## src/rtl/instruction_prefetch_unit_if.sv

```systemverilog
// Prefetch unit bus bundle: instruction-memory request/acknowledge port,
// decode-side queue head with pop handshake, and redirect/exception controls.
//   mem_req/mem_addr      -> memory   : read request, address held until mem_ack
//   mem_ack/mem_rdata     <- memory   : data return strobe and instruction word
//   instr_valid/instr/instr_pc -> decode : prefetch queue head
//   instr_ready           <- decode   : pop the head
//   redirect/redirect_addr/exc <- control : fetch retarget and exception entry
//   epc_out/fetch_pc      -> control  : exception PC and next fetch address
interface instruction_prefetch_unit_if #(
  parameter int unsigned ADDRESS_WIDTH = 32,
  parameter int unsigned INSTR_WIDTH   = 32
);
  logic                     mem_req;
  logic [ADDRESS_WIDTH-1:0] mem_addr;
  logic                     mem_ack;
  logic [INSTR_WIDTH-1:0]   mem_rdata;
  logic                     instr_valid;
  logic [INSTR_WIDTH-1:0]   instr;
  logic [ADDRESS_WIDTH-1:0] instr_pc;
  logic                     instr_ready;
  logic                     redirect;
  logic [ADDRESS_WIDTH-1:0] redirect_addr;
  logic                     exc;
  logic [ADDRESS_WIDTH-1:0] epc_out;
  logic [ADDRESS_WIDTH-1:0] fetch_pc;

  // Prefetch unit side
  modport master (
    output mem_req, mem_addr, instr_valid, instr, instr_pc, epc_out, fetch_pc,
    input  mem_ack, mem_rdata, instr_ready, redirect, redirect_addr, exc
  );

  // Memory / decode / control side
  modport slave (
    input  mem_req, mem_addr, instr_valid, instr, instr_pc, epc_out, fetch_pc,
    output mem_ack, mem_rdata, instr_ready, redirect, redirect_addr, exc
  );
endinterface

```

## src/rtl/instruction_prefetch_unit.sv

```systemverilog
// Instruction prefetch unit: fetches ahead of decode into a circular queue of
// {pc, instruction} entries using a single-outstanding request/ack memory port.
// Redirect and exception flush the queue; an in-flight request is never
// withdrawn, its data is discarded on return instead.
// Ports:
//   clk  - clock, rising edge
//   rst  - asynchronous active-high reset
//   bus  - instruction_prefetch_unit_if.master (memory, decode, control signals)
module instruction_prefetch_unit #(
  parameter int unsigned            ADDRESS_WIDTH = 32,
  parameter int unsigned            INSTR_WIDTH   = 32,
  parameter int unsigned            QUEUE_DEPTH   = 4,
  parameter logic [ADDRESS_WIDTH-1:0] START_ADDR  = ADDRESS_WIDTH'(32'h0040_0000),
  parameter logic [ADDRESS_WIDTH-1:0] EXC_VECTOR  = ADDRESS_WIDTH'(32'h8000_0180)
) (
  input logic                     clk,
  input logic                     rst,
  instruction_prefetch_unit_if.master bus
);

  localparam int unsigned PTR_W = (QUEUE_DEPTH > 1) ? $clog2(QUEUE_DEPTH) : 1;
  localparam int unsigned CNT_W = $clog2(QUEUE_DEPTH + 1);
  localparam logic [CNT_W-1:0] DEPTH_C = CNT_W'(QUEUE_DEPTH);

  typedef enum logic [1:0] {
    S_RUN     = 2'd0,
    S_WAIT    = 2'd1,
    S_DISCARD = 2'd2
  } state_t;

  state_t state;
  state_t state_nxt;

  logic                     flush;
  logic                     valid;
  logic                     pop;
  logic                     room_run;
  logic                     room_ack;
  logic [CNT_W-1:0]         count_after;
  logic                     issue_c;
  logic                     push_c;

  logic [CNT_W-1:0]         count_q;
  logic [PTR_W-1:0]         rd_ptr;
  logic [PTR_W-1:0]         wr_ptr;
  logic [ADDRESS_WIDTH-1:0] pc_q   [QUEUE_DEPTH];
  logic [INSTR_WIDTH-1:0]   data_q [QUEUE_DEPTH];
  logic [ADDRESS_WIDTH-1:0] fetch_pc_q;
  logic [ADDRESS_WIDTH-1:0] mem_addr_q;
  logic [ADDRESS_WIDTH-1:0] epc_q;
  logic                     mem_req_q;

  // Queue occupancy and flush/pop qualification
  assign flush       = bus.redirect | bus.exc;
  assign valid       = (count_q != '0);
  assign pop         = valid & bus.instr_ready & ~flush;
  assign room_run    = (count_q < DEPTH_C);
  // Occupancy after this cycle's push and pop, used to chain the next request
  assign count_after = count_q + CNT_W'(1) - CNT_W'(pop);
  assign room_ack    = (count_after < DEPTH_C);

  // State register
  always_ff @(posedge clk or posedge rst) begin
    if (rst) state <= S_RUN;
    else     state <= state_nxt;
  end

  // Next-state logic
  always_comb begin
    state_nxt = state;
    case (state)
      S_RUN: begin
        if (room_run && !flush) state_nxt = S_WAIT;
      end
      S_WAIT: begin
        if (bus.mem_ack)  state_nxt = (!flush && room_ack) ? S_WAIT : S_RUN;
        else if (flush)   state_nxt = S_DISCARD;
      end
      S_DISCARD: begin
        if (bus.mem_ack)  state_nxt = S_RUN;
      end
      default: state_nxt = S_RUN;
    endcase
  end

  // Output decode: request issue and queue push strobes
  always_comb begin
    issue_c = 1'b0;
    push_c  = 1'b0;
    case (state)
      S_RUN: begin
        issue_c = room_run & ~flush;
      end
      S_WAIT: begin
        if (bus.mem_ack && !flush) begin
          push_c  = 1'b1;
          issue_c = room_ack;
        end
      end
      default: ;
    endcase
  end

  // Fetch address, EPC and prefetch queue storage
  always_ff @(posedge clk or posedge rst) begin
    if (rst) begin
      mem_req_q  <= 1'b0;
      mem_addr_q <= '0;
      fetch_pc_q <= START_ADDR;
      epc_q      <= '0;
      count_q    <= '0;
      rd_ptr     <= '0;
      wr_ptr     <= '0;
      for (int unsigned i = 0; i < QUEUE_DEPTH; i++) begin
        pc_q[i]   <= '0;
        data_q[i] <= '0;
      end
    end else begin
      mem_req_q <= (state_nxt != S_RUN);
      if (issue_c) mem_addr_q <= fetch_pc_q;

      if (bus.exc)           fetch_pc_q <= EXC_VECTOR;
      else if (bus.redirect) fetch_pc_q <= bus.redirect_addr & ~ADDRESS_WIDTH'(3);
      else if (issue_c)      fetch_pc_q <= fetch_pc_q + ADDRESS_WIDTH'(4);

      // EPC is the instruction decode was about to see, else where fetch was headed
      if (bus.exc) epc_q <= valid ? pc_q[rd_ptr] : fetch_pc_q;

      if (flush) begin
        count_q <= '0;
        rd_ptr  <= '0;
        wr_ptr  <= '0;
      end else begin
        if (push_c) begin
          pc_q[wr_ptr]   <= mem_addr_q;
          data_q[wr_ptr] <= bus.mem_rdata;
          wr_ptr         <= wr_ptr + PTR_W'(1);
        end
        if (pop) rd_ptr <= rd_ptr + PTR_W'(1);
        count_q <= count_q + CNT_W'(push_c) - CNT_W'(pop);
      end
    end
  end

  assign bus.mem_req     = mem_req_q;
  assign bus.mem_addr    = mem_addr_q;
  assign bus.fetch_pc    = fetch_pc_q;
  assign bus.epc_out     = epc_q;
  assign bus.instr_valid = valid;
  assign bus.instr       = data_q[rd_ptr];
  assign bus.instr_pc    = pc_q[rd_ptr];

endmodule

```

## src/flat_wrapper.sv

```systemverilog
// flat-port wrapper written by rule: the top's interface ports become plain ports
module instruction_prefetch_unit_flat 
#(
  parameter int unsigned            ADDRESS_WIDTH = 32,
  parameter int unsigned            INSTR_WIDTH   = 32,
  parameter int unsigned            QUEUE_DEPTH   = 4,
  parameter logic [ADDRESS_WIDTH-1:0] START_ADDR  = ADDRESS_WIDTH'(32'h0040_0000),
  parameter logic [ADDRESS_WIDTH-1:0] EXC_VECTOR  = ADDRESS_WIDTH'(32'h8000_0180)
)
  (clk, rst, bus_mem_req, bus_mem_addr, bus_instr_valid, bus_instr, bus_instr_pc, bus_epc_out, bus_fetch_pc, bus_mem_ack, bus_mem_rdata, bus_instr_ready, bus_redirect, bus_redirect_addr, bus_exc);
  instruction_prefetch_unit_if #(.ADDRESS_WIDTH(ADDRESS_WIDTH), .INSTR_WIDTH(INSTR_WIDTH)) bus_i ();
  input logic clk;
  input logic rst;
  output wire logic [$bits(bus_i.mem_req)-1:0] bus_mem_req;
  output wire logic [$bits(bus_i.mem_addr)-1:0] bus_mem_addr;
  output wire logic [$bits(bus_i.instr_valid)-1:0] bus_instr_valid;
  output wire logic [$bits(bus_i.instr)-1:0] bus_instr;
  output wire logic [$bits(bus_i.instr_pc)-1:0] bus_instr_pc;
  output wire logic [$bits(bus_i.epc_out)-1:0] bus_epc_out;
  output wire logic [$bits(bus_i.fetch_pc)-1:0] bus_fetch_pc;
  input wire logic [$bits(bus_i.mem_ack)-1:0] bus_mem_ack;
  input wire logic [$bits(bus_i.mem_rdata)-1:0] bus_mem_rdata;
  input wire logic [$bits(bus_i.instr_ready)-1:0] bus_instr_ready;
  input wire logic [$bits(bus_i.redirect)-1:0] bus_redirect;
  input wire logic [$bits(bus_i.redirect_addr)-1:0] bus_redirect_addr;
  input wire logic [$bits(bus_i.exc)-1:0] bus_exc;
  assign bus_mem_req = bus_i.mem_req;
  assign bus_mem_addr = bus_i.mem_addr;
  assign bus_instr_valid = bus_i.instr_valid;
  assign bus_instr = bus_i.instr;
  assign bus_instr_pc = bus_i.instr_pc;
  assign bus_epc_out = bus_i.epc_out;
  assign bus_fetch_pc = bus_i.fetch_pc;
  assign bus_i.mem_ack = bus_mem_ack;
  assign bus_i.mem_rdata = bus_mem_rdata;
  assign bus_i.instr_ready = bus_instr_ready;
  assign bus_i.redirect = bus_redirect;
  assign bus_i.redirect_addr = bus_redirect_addr;
  assign bus_i.exc = bus_exc;
  instruction_prefetch_unit #(.ADDRESS_WIDTH(ADDRESS_WIDTH), .INSTR_WIDTH(INSTR_WIDTH), .QUEUE_DEPTH(QUEUE_DEPTH), .START_ADDR(START_ADDR), .EXC_VECTOR(EXC_VECTOR)) u_core (.clk(clk), .rst(rst), .bus(bus_i));
endmodule
```

## config.mk

```make
export PLATFORM = ihp-sg13g2
export DESIGN_NAME = instruction_prefetch_unit_flat
export DESIGN_NICKNAME = d
export VERILOG_FILES = /design/src/rtl/instruction_prefetch_unit_if.sv /design/src/rtl/instruction_prefetch_unit.sv /design/src/flat_wrapper.sv
export SDC_FILE = /design/constraint.sdc
export NUM_CORES = 1
export LEC_CHECK = 0
export BUFFER_PORTS_ARGS = -buffer_cell sg13g2_buf_2
export CAP_MARGIN = 20
export CORE_ASPECT_RATIO = 1.2
export CORE_MARGIN = 20
export CORE_UTILIZATION = 41
export DETAILED_ROUTE_END_ITERATION = 16
export SYNTH_ARGS = -nofsm -noshare
export SYNTH_HDL_FRONTEND = slang
export SYNTH_SLANG_ARGS = --single-unit
```

## constraint.sdc

```tcl
create_clock -name clk -period 10.15 [get_ports clk]
set_input_delay 3.045 -clock clk [delete_from_list [all_inputs] [get_ports clk]]
set_output_delay 3.045 -clock clk [all_outputs]
set_load 0.02 [all_outputs]
```

==> results of run 1 <==
-- metrics by stage --
stage / total power, mW / instance area, um^2 / hold WS, ns / cells / worst slack [ns]
after global placement: 2.37 / 31500 / 0.287 / 1507 / 4.18
after global routing: 3.68 / 34100 / 0.308 / 1565 / 4.27
after CTS: 3.60 / 34100 / 0.298 / 1565 / 4.45
after floorplan: 2.26 / 29300 / 0.291 / 1236 / 1.04
final: 3.59 / 34100 / 0.296 / 1565 / 4.41
after detailed placement: 2.38 / 31500 / 0.289 / 1507 / 4.15
-- sequential cells by signal, indices dropped and copies added (netlist names) --
signal               cells
u_core.state             2
u_core.pc_q            120
u_core.bus.fetch_pc     30
u_core.data_q          128
u_core.rd_ptr            2
u_core.bus.epc_out      30
u_core.bus.mem_req       1
u_core.bus.mem_addr     30
u_core.wr_ptr            2
u_core.count_q           3
-- cell usage after synthesis, types with 22 or more instances --
cell type / number / share of area (%)
dfrbpq_1: 348 / 58
nand3_1: 22 / 0.68
buf_1: 51 / 1.3
mux4_1: 62 / 8.1
mux2_1: 267 / 17
a21oi_1: 70 / 2.2
nor2_1: 79 / 2.0
nand2_1: 31 / 0.77
and2_1: 33 / 1.0
o21ai_1: 53 / 1.6
buf_2: 57 / 1.8
inv_1: 24 / 0.45
-- final timing paths --
path | startpoint | cells past startpoint | end
setup / recovery | bus_exc | 9 | u_core.pc_q[71]$_DFFE_PP0P_
hold / removal | u_core.bus.epc_out[28]$_DFFE_PP0P_ | 2 | u_core.bus.epc_out[28]$_DFFE_PP0P_
setup reg to reg | u_core.state[1]$_DFF_PP0_ | 7 | u_core.pc_q[71]$_DFFE_PP0P_
hold reg to reg | u_core.bus.epc_out[28]$_DFFE_PP0P_ | 2 | u_core.bus.epc_out[28]$_DFFE_PP0P_
max in group asynchronous | rst | 8 | u_core.bus.mem_addr[10]$_DFFE_PP0P_
min in group asynchronous | rst | 2 | u_core.data_q[4]$_DFFE_PP0P_
-- layer usage --
layer	track usage (%)	up-vias
Metal4	0.0949	6
Metal2	21.0	5383
Metal5	0	-
Metal3	14.1	183
Metal1	-	5440
-- layout make-up --
cell class / instances / area, um^2 / share of cell area, %
tie cells: 8 / 58.1 / 0.170
clock inverters: 1 / 10.9 / 0.0319
repair buffers: 389 / 3220 / 9.45
multi-input cells: 737 / 11000 / 32.4
inverters: 25 / 138 / 0.404
flip-flops and latches: 348 / 17000 / 50.0
clock buffers: 57 / 2590 / 7.58
-- power breakdown --
group	total [mW]	internal (mW)	switching [mW]
Sequential	2.03	1.98	0.0508
Clock	1.23	0.817	0.409
Combinational	0.326	0.150	0.176
Total	3.59	2.95	0.635
-- critical path, cell delays in order --
cell	delay (ns)
buf_2	0.06
inv_1	0.11
nand2_1	0.21
nor4_1	0.95
buf_1	0.36
buf_1	0.31
buf_1	0.29
buf_1	0.32
mux2_1	0.22
-- kinds of logic (layout without fill, tap and decap cells) --
family	Yosys count	in the layout	synth area share (%)
other cells	1	8	0.0248
compound gates	168	168	5.71
simple gates	233	233	7.06
mux	329	329	24.6
flops	348	348	58.2
xor+xnor	7	7	0.347
buf+inv	143	472	4.03
==> impl_metrics.csv, run 1 <==
group,metric,value,unit
run_status,status,"completed",
detailed_routing,initialDrtViolationCount,616,
detailed_routing,drt-metal2-wl,33.0,mm
detailed_routing,ant_nets,0,
clocking,clkTransAtPathRegs,0.02,ns
detailed_routing,dr_total_vias,11000,
sta,fmax,0.174,GHz
sta,drv_fanout,0,
pwr,p_per_area,105,nW/um^2
sta,rsz0062_at_grt,"false",
sta,finalSetupTns,0,ns
clocking,postCtsSetupRepairBufs,0,
die,die_w,284,um
sta,tightestPinTransition,1.20,ns
worst_setup_path,r2r_slack,7.17,ns
worst_setup_path,crit_path_max_fanout,8,
synthesis,ys_seq_area_share,58.2,%
clocking,clock_tree.buffer_depth,3,
detailed_routing,wl_per_cell,40.4,um
clocking,cts_buffers,53,
worst_setup_path,end_kind,"flop",
sta,period_minus_slack,5.74,ns
sta,slew_violations,0,
clocking,clock_sinks,348,
clocking,clock_latency,0.28,ns
global_routing,antenna_found_initial,0,
final_layout,antenna-diode-count,0,
detailed_routing,route.metal3.wl,28.9,mm
sta,setup_viol,0,
final_layout,layout_common_cells,"348 x dfrbpq_1, 267 x mux2_1, 221 x buf_2",
die,rows,76,
detailed_routing,firstDrtPassIters,5,
die,initial_utilization,41.9,%
synthesis,synth_cell_types,35,
final_layout,layout-drive-gt1-share,18.1,%
synthesis,yosysWarningCount,1,
clocking,htreeDepth,3,
final_layout,nFillCells,3774,
worst_setup_path,crit_path_start_kind,"primary input",
pwr,peakVddDrop,1.31,mV
clocking,postCtsHoldBufs,0,
min_path,worstHoldPathType,"reg2reg",
sta,slew_headroom,52.2,%
global_routing,grt_max_degree,9,
detailed_routing,wl,63.2,mm
clocking,cts_resized,0,
detailed_routing,highest_layer,"Metal5",
detailed_routing,dr_wl_metal4,1.26,mm
sta,post-route-period-util,56.5,%
detailed_routing,drc,0,
final_layout,nNetsFinal,1632,
worst_setup_path,required,10.30,ns
worst_setup_path,arrival,5.89,ns
die,taps,0,
synthesis,synth-seq-cells,348,
global_routing,overflow,0,
global_routing,grt_pass1_vias,12000,
synthesis,synth_ff_type,"dfrbpq_1",
placed_design,dpl.hpwl,48.0,mm
final_layout,final_common_cell,"dfrbpq_1",
clocking,cts_root_buf,"buf_16",
pwr,cellLeakagePower,2480,nW
global_routing,grt_pass1_wl,94.2,mm
clocking,cts_tree,"built",
synthesis,avgSynthCellArea,23.8,um^2
detailed_routing,vias_per_cell,7.04,
final_layout,postLayoutCoreUtil,48.8,%
synthesis,syn_area,29300,um^2
placed_design,port_buffers,221,
worst_setup_path,timing_worst_setup_path_type,"in2reg",
sta,skew,0.00647,ns
flow_run,cap_violations,0,
die,chipHeight,333,um
sta,hold_violations,0,
die,die-area,94500,um^2
global_routing,track_usage,8.63,%
synthesis,synthCells,1229,
die,io_pins,232,
placed_design,place.gp.congestion,0.547,
die,core_area,69900,um^2
final_layout,area_growth_syn_to_layout,16.5,%
No activity file was read; power rests on OpenSTA's default activity.
==> run 2, diff against run 1 <==
ABC_AREA = 1   (was default)
clock period = 5.9 ns   (was 10.15 ns; I/O delays follow)
==> impl_metrics.csv, run 2 <==
group,metric,value,unit
run_status,status,"completed",
synthesis,synthCells,1818,
final_layout,final_common_cell,"nand2_1",
pwr,cellLeakagePower,2400,nW
final_layout,layout_common_cells,"461 x nand2_1, 348 x dfrbpq_1, 337 x o21ai_1",
global_routing,antenna_found_initial,0,
final_layout,regMostFlops,"u_core.data_q",
sta,slew_violations,0,
sta,period_minus_slack,3.97,ns
clocking,clock_sinks,348,
sta,setup_viol,0,
worst_setup_path,end_kind,"flop",
sta,tightestPinTransition,0.450,ns
die,initial_utilization,41.7,%
flow_run,cap_violations,0,
sta,skew,0.00628,ns
detailed_routing,dr_total_vias,13600,
detailed_routing,wl_per_cell,27.6,um
clocking,htreeDepth,3,
detailed_routing,initialDrtViolationCount,603,
die,core_area,69600,um^2
global_routing,overflow,0,
detailed_routing,ant_nets,0,
final_layout,layout-drive-gt1-share,13.1,%
sta,fmax,0.252,GHz
clocking,cts_tree,"built",
final_layout,antenna-diode-count,0,
worst_setup_path,slowest_delay,0.27,ns
sta,final.setup.worst_slack,1.93,ns
worst_setup_path,crit_chain,"buf_2, nor2_1, inv_1, nor2_1, nand2_1, inv_1, nand2_1, nand2_1, nor2_1, nor2_1, buf_1, buf_1, buf_1, o21ai_1, a21oi_1, a21o_1",
clocking,cts_resized,0,
sta,rsz0062_at_grt,"false",
detailed_routing,drc,0,
worst_setup_path,cpMostUsedCell,"nor2_1",
clocking,clock_latency,0.27,ns
worst_setup_path,cp_slowest_cell,"nor2_1",
clocking,postCtsSetupRepairBufs,0,
synthesis,yosysTopAreaCell,"dfrbpq_1",
synthesis,synth.most_common_cell,"nand2_1",
global_routing,track_usage,8.27,%
final_layout,nNetsFinal,2263,
clocking,cts_root_buf,"buf_16",
final_layout,nFillCells,4040,
placed_design,place.gp.congestion,0.560,
detailed_routing,firstDrtPassIters,5,
final_layout,reg_top3,"u_core.data_q x128, u_core.pc_q x120",
global_routing,grt_max_degree,9,
synthesis,synth_cell_types,28,
worst_setup_path,crit_path_start_kind,"primary input",
sta,fin_hold_ws,0.284,ns
clocking,clkTransAtPathRegs,0.02,ns
placed_design,dpl.hpwl,46.8,mm
worst_setup_path,arrival,4.12,ns
pwr,p_per_area,188,nW/um^2
synthesis,synth-seq-cells,348,
die,io_pins,232,
final_layout,largest_reg_flops,128,
synthesis,yosysWarningCount,1,
detailed_routing,vias_per_cell,6.20,
synthesis,avgSynthCellArea,16.0,um^2
synthesis,syn_area,29000,um^2
die,taps,0,
worst_setup_path,crit_path_max_fanout,8,
global_routing,grt_pass1_vias,14000,
sta,drv_fanout,0,
sta,slew_headroom,82.0,%
synthesis,synth.top_cell.area_share,58.7,%
min_path,worstHoldPathType,"reg2reg",
die,rows,76,
global_routing,grt_pass1_wl,94.2,mm
worst_setup_path,timing_worst_setup_path_type,"in2reg",
synthesis,synthTopCellsByArea,"dfrbpq_1 59%, nand2_1 12%, o21ai_1 11%, a21oi_1 5.3%, a22oi_1 3.5%",
die,die-area,93800,um^2
final_layout,area_growth_syn_to_layout,18.0,%
placed_design,port_buffers,221,
synthesis,synth_ff_type,"dfrbpq_1",
clocking,cts_buffers,53,
die,die_w,283,um
synthesis,ys_seq_area_share,58.7,%
detailed_routing,wl,60.5,mm
sta,finalSetupTns,0,ns
worst_setup_path,required,6.05,ns
clocking,clock_tree.buffer_depth,3,
sta,post-route-period-util,67.2,%
die,chipHeight,332,um
clocking,postCtsHoldBufs,0,
placed_design,post-place-ws,1.62,ns
sta,hold_violations,0,
synthesis,synthTopCellsByCount,"461 x nand2_1, 348 x dfrbpq_1, 337 x o21ai_1",
pwr,peakVddDrop,9.37,mV
==> run 2: cell types whose count changed in the layout (fill, tap and decap cells not counted), sizes merged, moves of 12 or more <==
cell / change
and2: -32
buf: +69
nand2b: +12
nor2: -35
a21oi: +99
a221oi: -12
mux2: -266
mux4: -62
a22oi: +74
inv: +118
nand2: +431
o21ai: +284
==> run 2: cell families after synthesis <==
| logic type | after synthesis | synth area share (%) |
|---|---|---|
| buf+inv | 288 | 6.59 |
| other cells | 1 | 0.0250 |
| mux | 1 | 0.0625 |
| simple gates | 569 | 14.8 |
| compound gates | 606 | 19.6 |
| flops | 348 | 58.7 |
| xor+xnor | 5 | 0.250 |
==> run 2: layout make-up <==
class | instances | area, um^2 | area share [%]
multi-input combinational | 1181 | 10100 | 29.4
clock inverter | 1 | 10.9 | 0.0318
inverter | 143 | 780 | 2.28
timing repair buffer | 458 | 3720 | 10.9
tie | 8 | 58.1 | 0.169
sequential | 348 | 17000 | 49.7
clock buffer | 57 | 2590 | 7.54
==> run 2: path summary, 6_finish.rpt <==
path	endpoint	depth (start not counted)	slack, ns	from
worst max-delay path	u_core.bus.fetch_pc[27]$_DFFE_PP0P_	16	1.93	bus_exc
worst min-delay path	u_core.data_q[97]$_DFFE_PP0P_	2	0.28	u_core.data_q[97]$_DFFE_PP0P_
worst max register to register	u_core.bus.fetch_pc[31]$_DFFE_PP0P_	14	2.91	u_core.bus.fetch_pc[2]$_DFFE_PP0P_
worst min register to register	u_core.data_q[97]$_DFFE_PP0P_	2	0.28	u_core.data_q[97]$_DFFE_PP0P_
max in group asynchronous	u_core.pc_q[122]$_DFFE_PP0P_	7	2.96	rst
min in group asynchronous	u_core.bus.mem_addr[10]$_DFFE_PP0P_	3	1.94	rst
==> run 2: metal layers <==
layer,vias up,global-route usage (%),routed length (um)
Metal3,227,13.8,27900
Metal4,0,0.0453,1260
Metal1,7082,-,-
Metal5,-,0,0
Metal2,6307,19.9,31300
==> run 2: worst max-delay path, delay by kind of cell <==
| family | cells | cell delay [ns] |
|---|---|---|
| AO/OA/AOI/OAI | 3 | 0.22 |
| buffers and inverters | 6 | 1.02 |
| AND/OR/NAND/NOR | 7 | 1.11 |
==> run 2: stage by stage <==
step                std cells  util [%]  instance area (um^2)  total power, mW
floorplan                1825         -                 29100             4.06
global placement         2138      45.5                 31700             4.35
detailed placement       2138      45.5                 31700             4.37
CTS                      2196      49.2                 34300             6.47
global route             2196      49.2                 34300             6.63
finish                   2196      49.2                 34300             6.44
==> run 2: power by group <==
part           total [mW]  switching [mW]  internal (mW)
sequential           3.61          0.0997           3.51
clock                2.10           0.695           1.41
combinational       0.729           0.470          0.259
==> run 3, diff against run 2 <==
clock period = 3.21 ns   (was 5.9 ns; I/O delays follow)
==> impl_metrics.csv, run 3 (synthesis gave the netlist of run 2 again) <==
group,metric,value,unit
clocking,cts_buffers,53,
sta,finalSetupTns,0,ns
final_layout,layout_common_cells,"461 x nand2_1, 348 x dfrbpq_1, 337 x o21ai_1",
pwr,peakVddDrop,8.68,mV
sta,setup_viol,0,
clocking,cts_root_buf,"buf_16",
final_layout,regMostFlops,"u_core.data_q",
placed_design,place.gp.congestion,0.562,
worst_setup_path,r2r_slack,0.24,ns
sta,skew,0.00876,ns
worst_setup_path,end_kind,"flop",
die,chipHeight,332,um
global_routing,grt_max_degree,9,
final_layout,finalInstanceArea,34600,um^2
global_routing,track_usage,8.47,%
final_layout,layout-drive-gt1-share,13.7,%
pwr,p_comb_share,11.4,%
die,core_area,69600,um^2
global_routing,grt_pass1_vias,14000,
sta,fin_hold_ws,0.284,ns
detailed_routing,wl_per_cell,27.9,um
final_layout,antenna-diode-count,0,
min_path,hp-start,"u_core.data_q[102]$_DFFE_PP0P_",
global_routing,antenna_found_initial,0,
detailed_routing,wl,62.1,mm
final_layout,postLayoutCoreUtil,49.7,%
worst_setup_path,timing_worst_setup_path_type,"reg2reg",
clocking,postCtsSetupRepairBufs,0,
pwr,seqPwrFrac,56.0,%
clocking,clkTransAtPathRegs,0.02,ns
worst_setup_path,crit_path_max_fanout,7,
pwr,cellLeakagePower,2370,nW
clocking,clock_latency,0.27,ns
sta,fmax,0.337,GHz
worst_setup_path,required,3.35,ns
clocking,clock_sinks,348,
detailed_routing,dr_total_vias,13800,
placed_design,port_buffers,221,
sta,post-route-period-util,92.5,%
final_layout,largest_reg_flops,128,
die,die-area,93800,um^2
placed_design,dpl.hpwl,48.4,mm
sta,slew_headroom,85.6,%
die,taps,0,
worst_setup_path,arrival,3.11,ns
pwr,power,11.8,mW
detailed_routing,firstDrtPassIters,5,
min_path,worstHoldPathType,"reg2reg",
run_status,status,"completed",
sta,drv_fanout,0,
sta,hold_violations,0,
min_path,min_to,"u_core.data_q[102]$_DFFE_PP0P_",
global_routing,overflow,0,
clocking,cts_tree,"built",
sta,tightestPinTransition,0.361,ns
worst_setup_path,crit_path_start_kind,"flop",
detailed_routing,drc,0,
sta,rsz0062_at_grt,"false",
worst_setup_path,r2r_end,"u_core.bus.fetch_pc[31]$_DFFE_PP0P_",
sta,slew_violations,0,
clocking,cts_resized,0,
die,rows,76,
detailed_routing,vias_per_cell,6.21,
placed_design,placed_area,32000,um^2
die,initial_utilization,41.7,%
clocking,htreeDepth,3,
worst_setup_path,rr_worst_depth,14,
flow_run,cap_violations,0,
die,io_pins,232,
final_layout,area_growth_syn_to_layout,19.1,%
final_layout,nNetsFinal,2294,
final_layout,reg_top3,"u_core.data_q x128, u_core.pc_q x120",
pwr,clkPwrFrac,32.6,%
pwr,p_sw_share,19.6,%
sta,period_minus_slack,2.97,ns
detailed_routing,initialDrtViolationCount,677,
clocking,clock_tree.buffer_depth,3,
final_layout,final_common_cell,"nand2_1",
clocking,postCtsHoldBufs,0,
die,die_w,283,um
pwr,intPower,9.51,mW
pwr,p_sw,2.32,mW
detailed_routing,ant_nets,0,
pwr,p_per_area,342,nW/um^2
global_routing,grt_pass1_wl,95.7,mm
worst_setup_path,timing.rr.start,"u_core.bus.fetch_pc[3]$_DFFE_PP0P_",
min_path,hold_depth,2,
run 3: changes by cell type in the layout (fill, tap and decap cells not counted):
cell | previous run | this run
inv_2 | 1 | 0
buf_4 | 0 | 6
buf_8 | 0 | 2
buf_2 | 221 | 230
inv_4 | 1 | 2
buf_1 | 237 | 251
run 3: critical path, stage by stage, from the launching register on:
cell	delay (ns)
dfrbpq_1	0.25
nand3_1	0.22
nor3_2	0.19
nand4_1	0.24
nor3_2	0.19
nand4_1	0.25
nor3_2	0.19
nand4_1	0.23
nor3_2	0.19
nand4_1	0.29
nor3_2	0.26
nand3_1	0.15
nand2b_2	0.05
nand3_1	0.09
a21oi_2	0.07
run 3: layer usage:
metal | vias up | global-route usage, % | routed length [um] | part of all wire, %
Metal1 | 7131 | - | - | -
Metal3 | 288 | 13.9 | 28500 | 46
Metal5 | - | 0 | 0 | 0
Metal2 | 6405 | 20.6 | 31900 | 51
Metal4 | 0 | 0.0862 | 1720 | 2.8
run 3: layout make-up:
type,instances,area [um^2]
flip-flops and latches,348,17000
clock buffers,57,2590
inverters,143,784
repair buffers,489,4040
fillers,4061,35000
multi-input cells,1181,10100
tie cells,8,58.1
clock inverters,1,10.9
run 3: how the worst max path moves through the flow:
stage                                                   from                             endpoint  slack (ns)  depth (start not counted)
after floorplan                                      bus_exc  u_core.bus.fetch_pc[31]$_DFFE_PP0P_        0.52                         16
after CTS                 u_core.bus.fetch_pc[3]$_DFFE_PP0P_  u_core.bus.fetch_pc[31]$_DFFE_PP0P_        0.28                         14
after global routing      u_core.bus.fetch_pc[3]$_DFFE_PP0P_  u_core.bus.fetch_pc[31]$_DFFE_PP0P_        0.02                         14
final                     u_core.bus.fetch_pc[3]$_DFFE_PP0P_  u_core.bus.fetch_pc[31]$_DFFE_PP0P_        0.24                         14
after detailed placement                             bus_exc   u_core.bus.fetch_pc[3]$_DFFE_PP0P_        0.28                         13
after global placement                               bus_exc   u_core.bus.fetch_pc[5]$_DFFE_PP0P_        0.31                         13
run 3: stage by stage:
| stage | std cells | setup slack, ns |
|---|---|---|
| 3_5_place_dp | 2169 | 0.283 |
| 4_1_cts | 2227 | 0.277 |
| 5_1_grt | 2227 | 0.0184 |
| 2_1_floorplan | 1825 | 0.517 |
| 6_report | 2227 | 0.242 |
| 3_3_place_gp | 2169 | 0.312 |
run 3: power by group through the flow:
stage / Combinational [mW] / Sequential [mW] / Clock, mW
5_1_grt: 1.49 / 6.67 / 4.07
2_1_floorplan: 0.706 / 6.72 / 0
6_report: 1.35 / 6.63 / 3.86
3_3_place_gp: 1.35 / 6.67 / 0
3_5_place_dp: 1.36 / 6.68 / 0
4_1_cts: 1.37 / 6.63 / 3.91
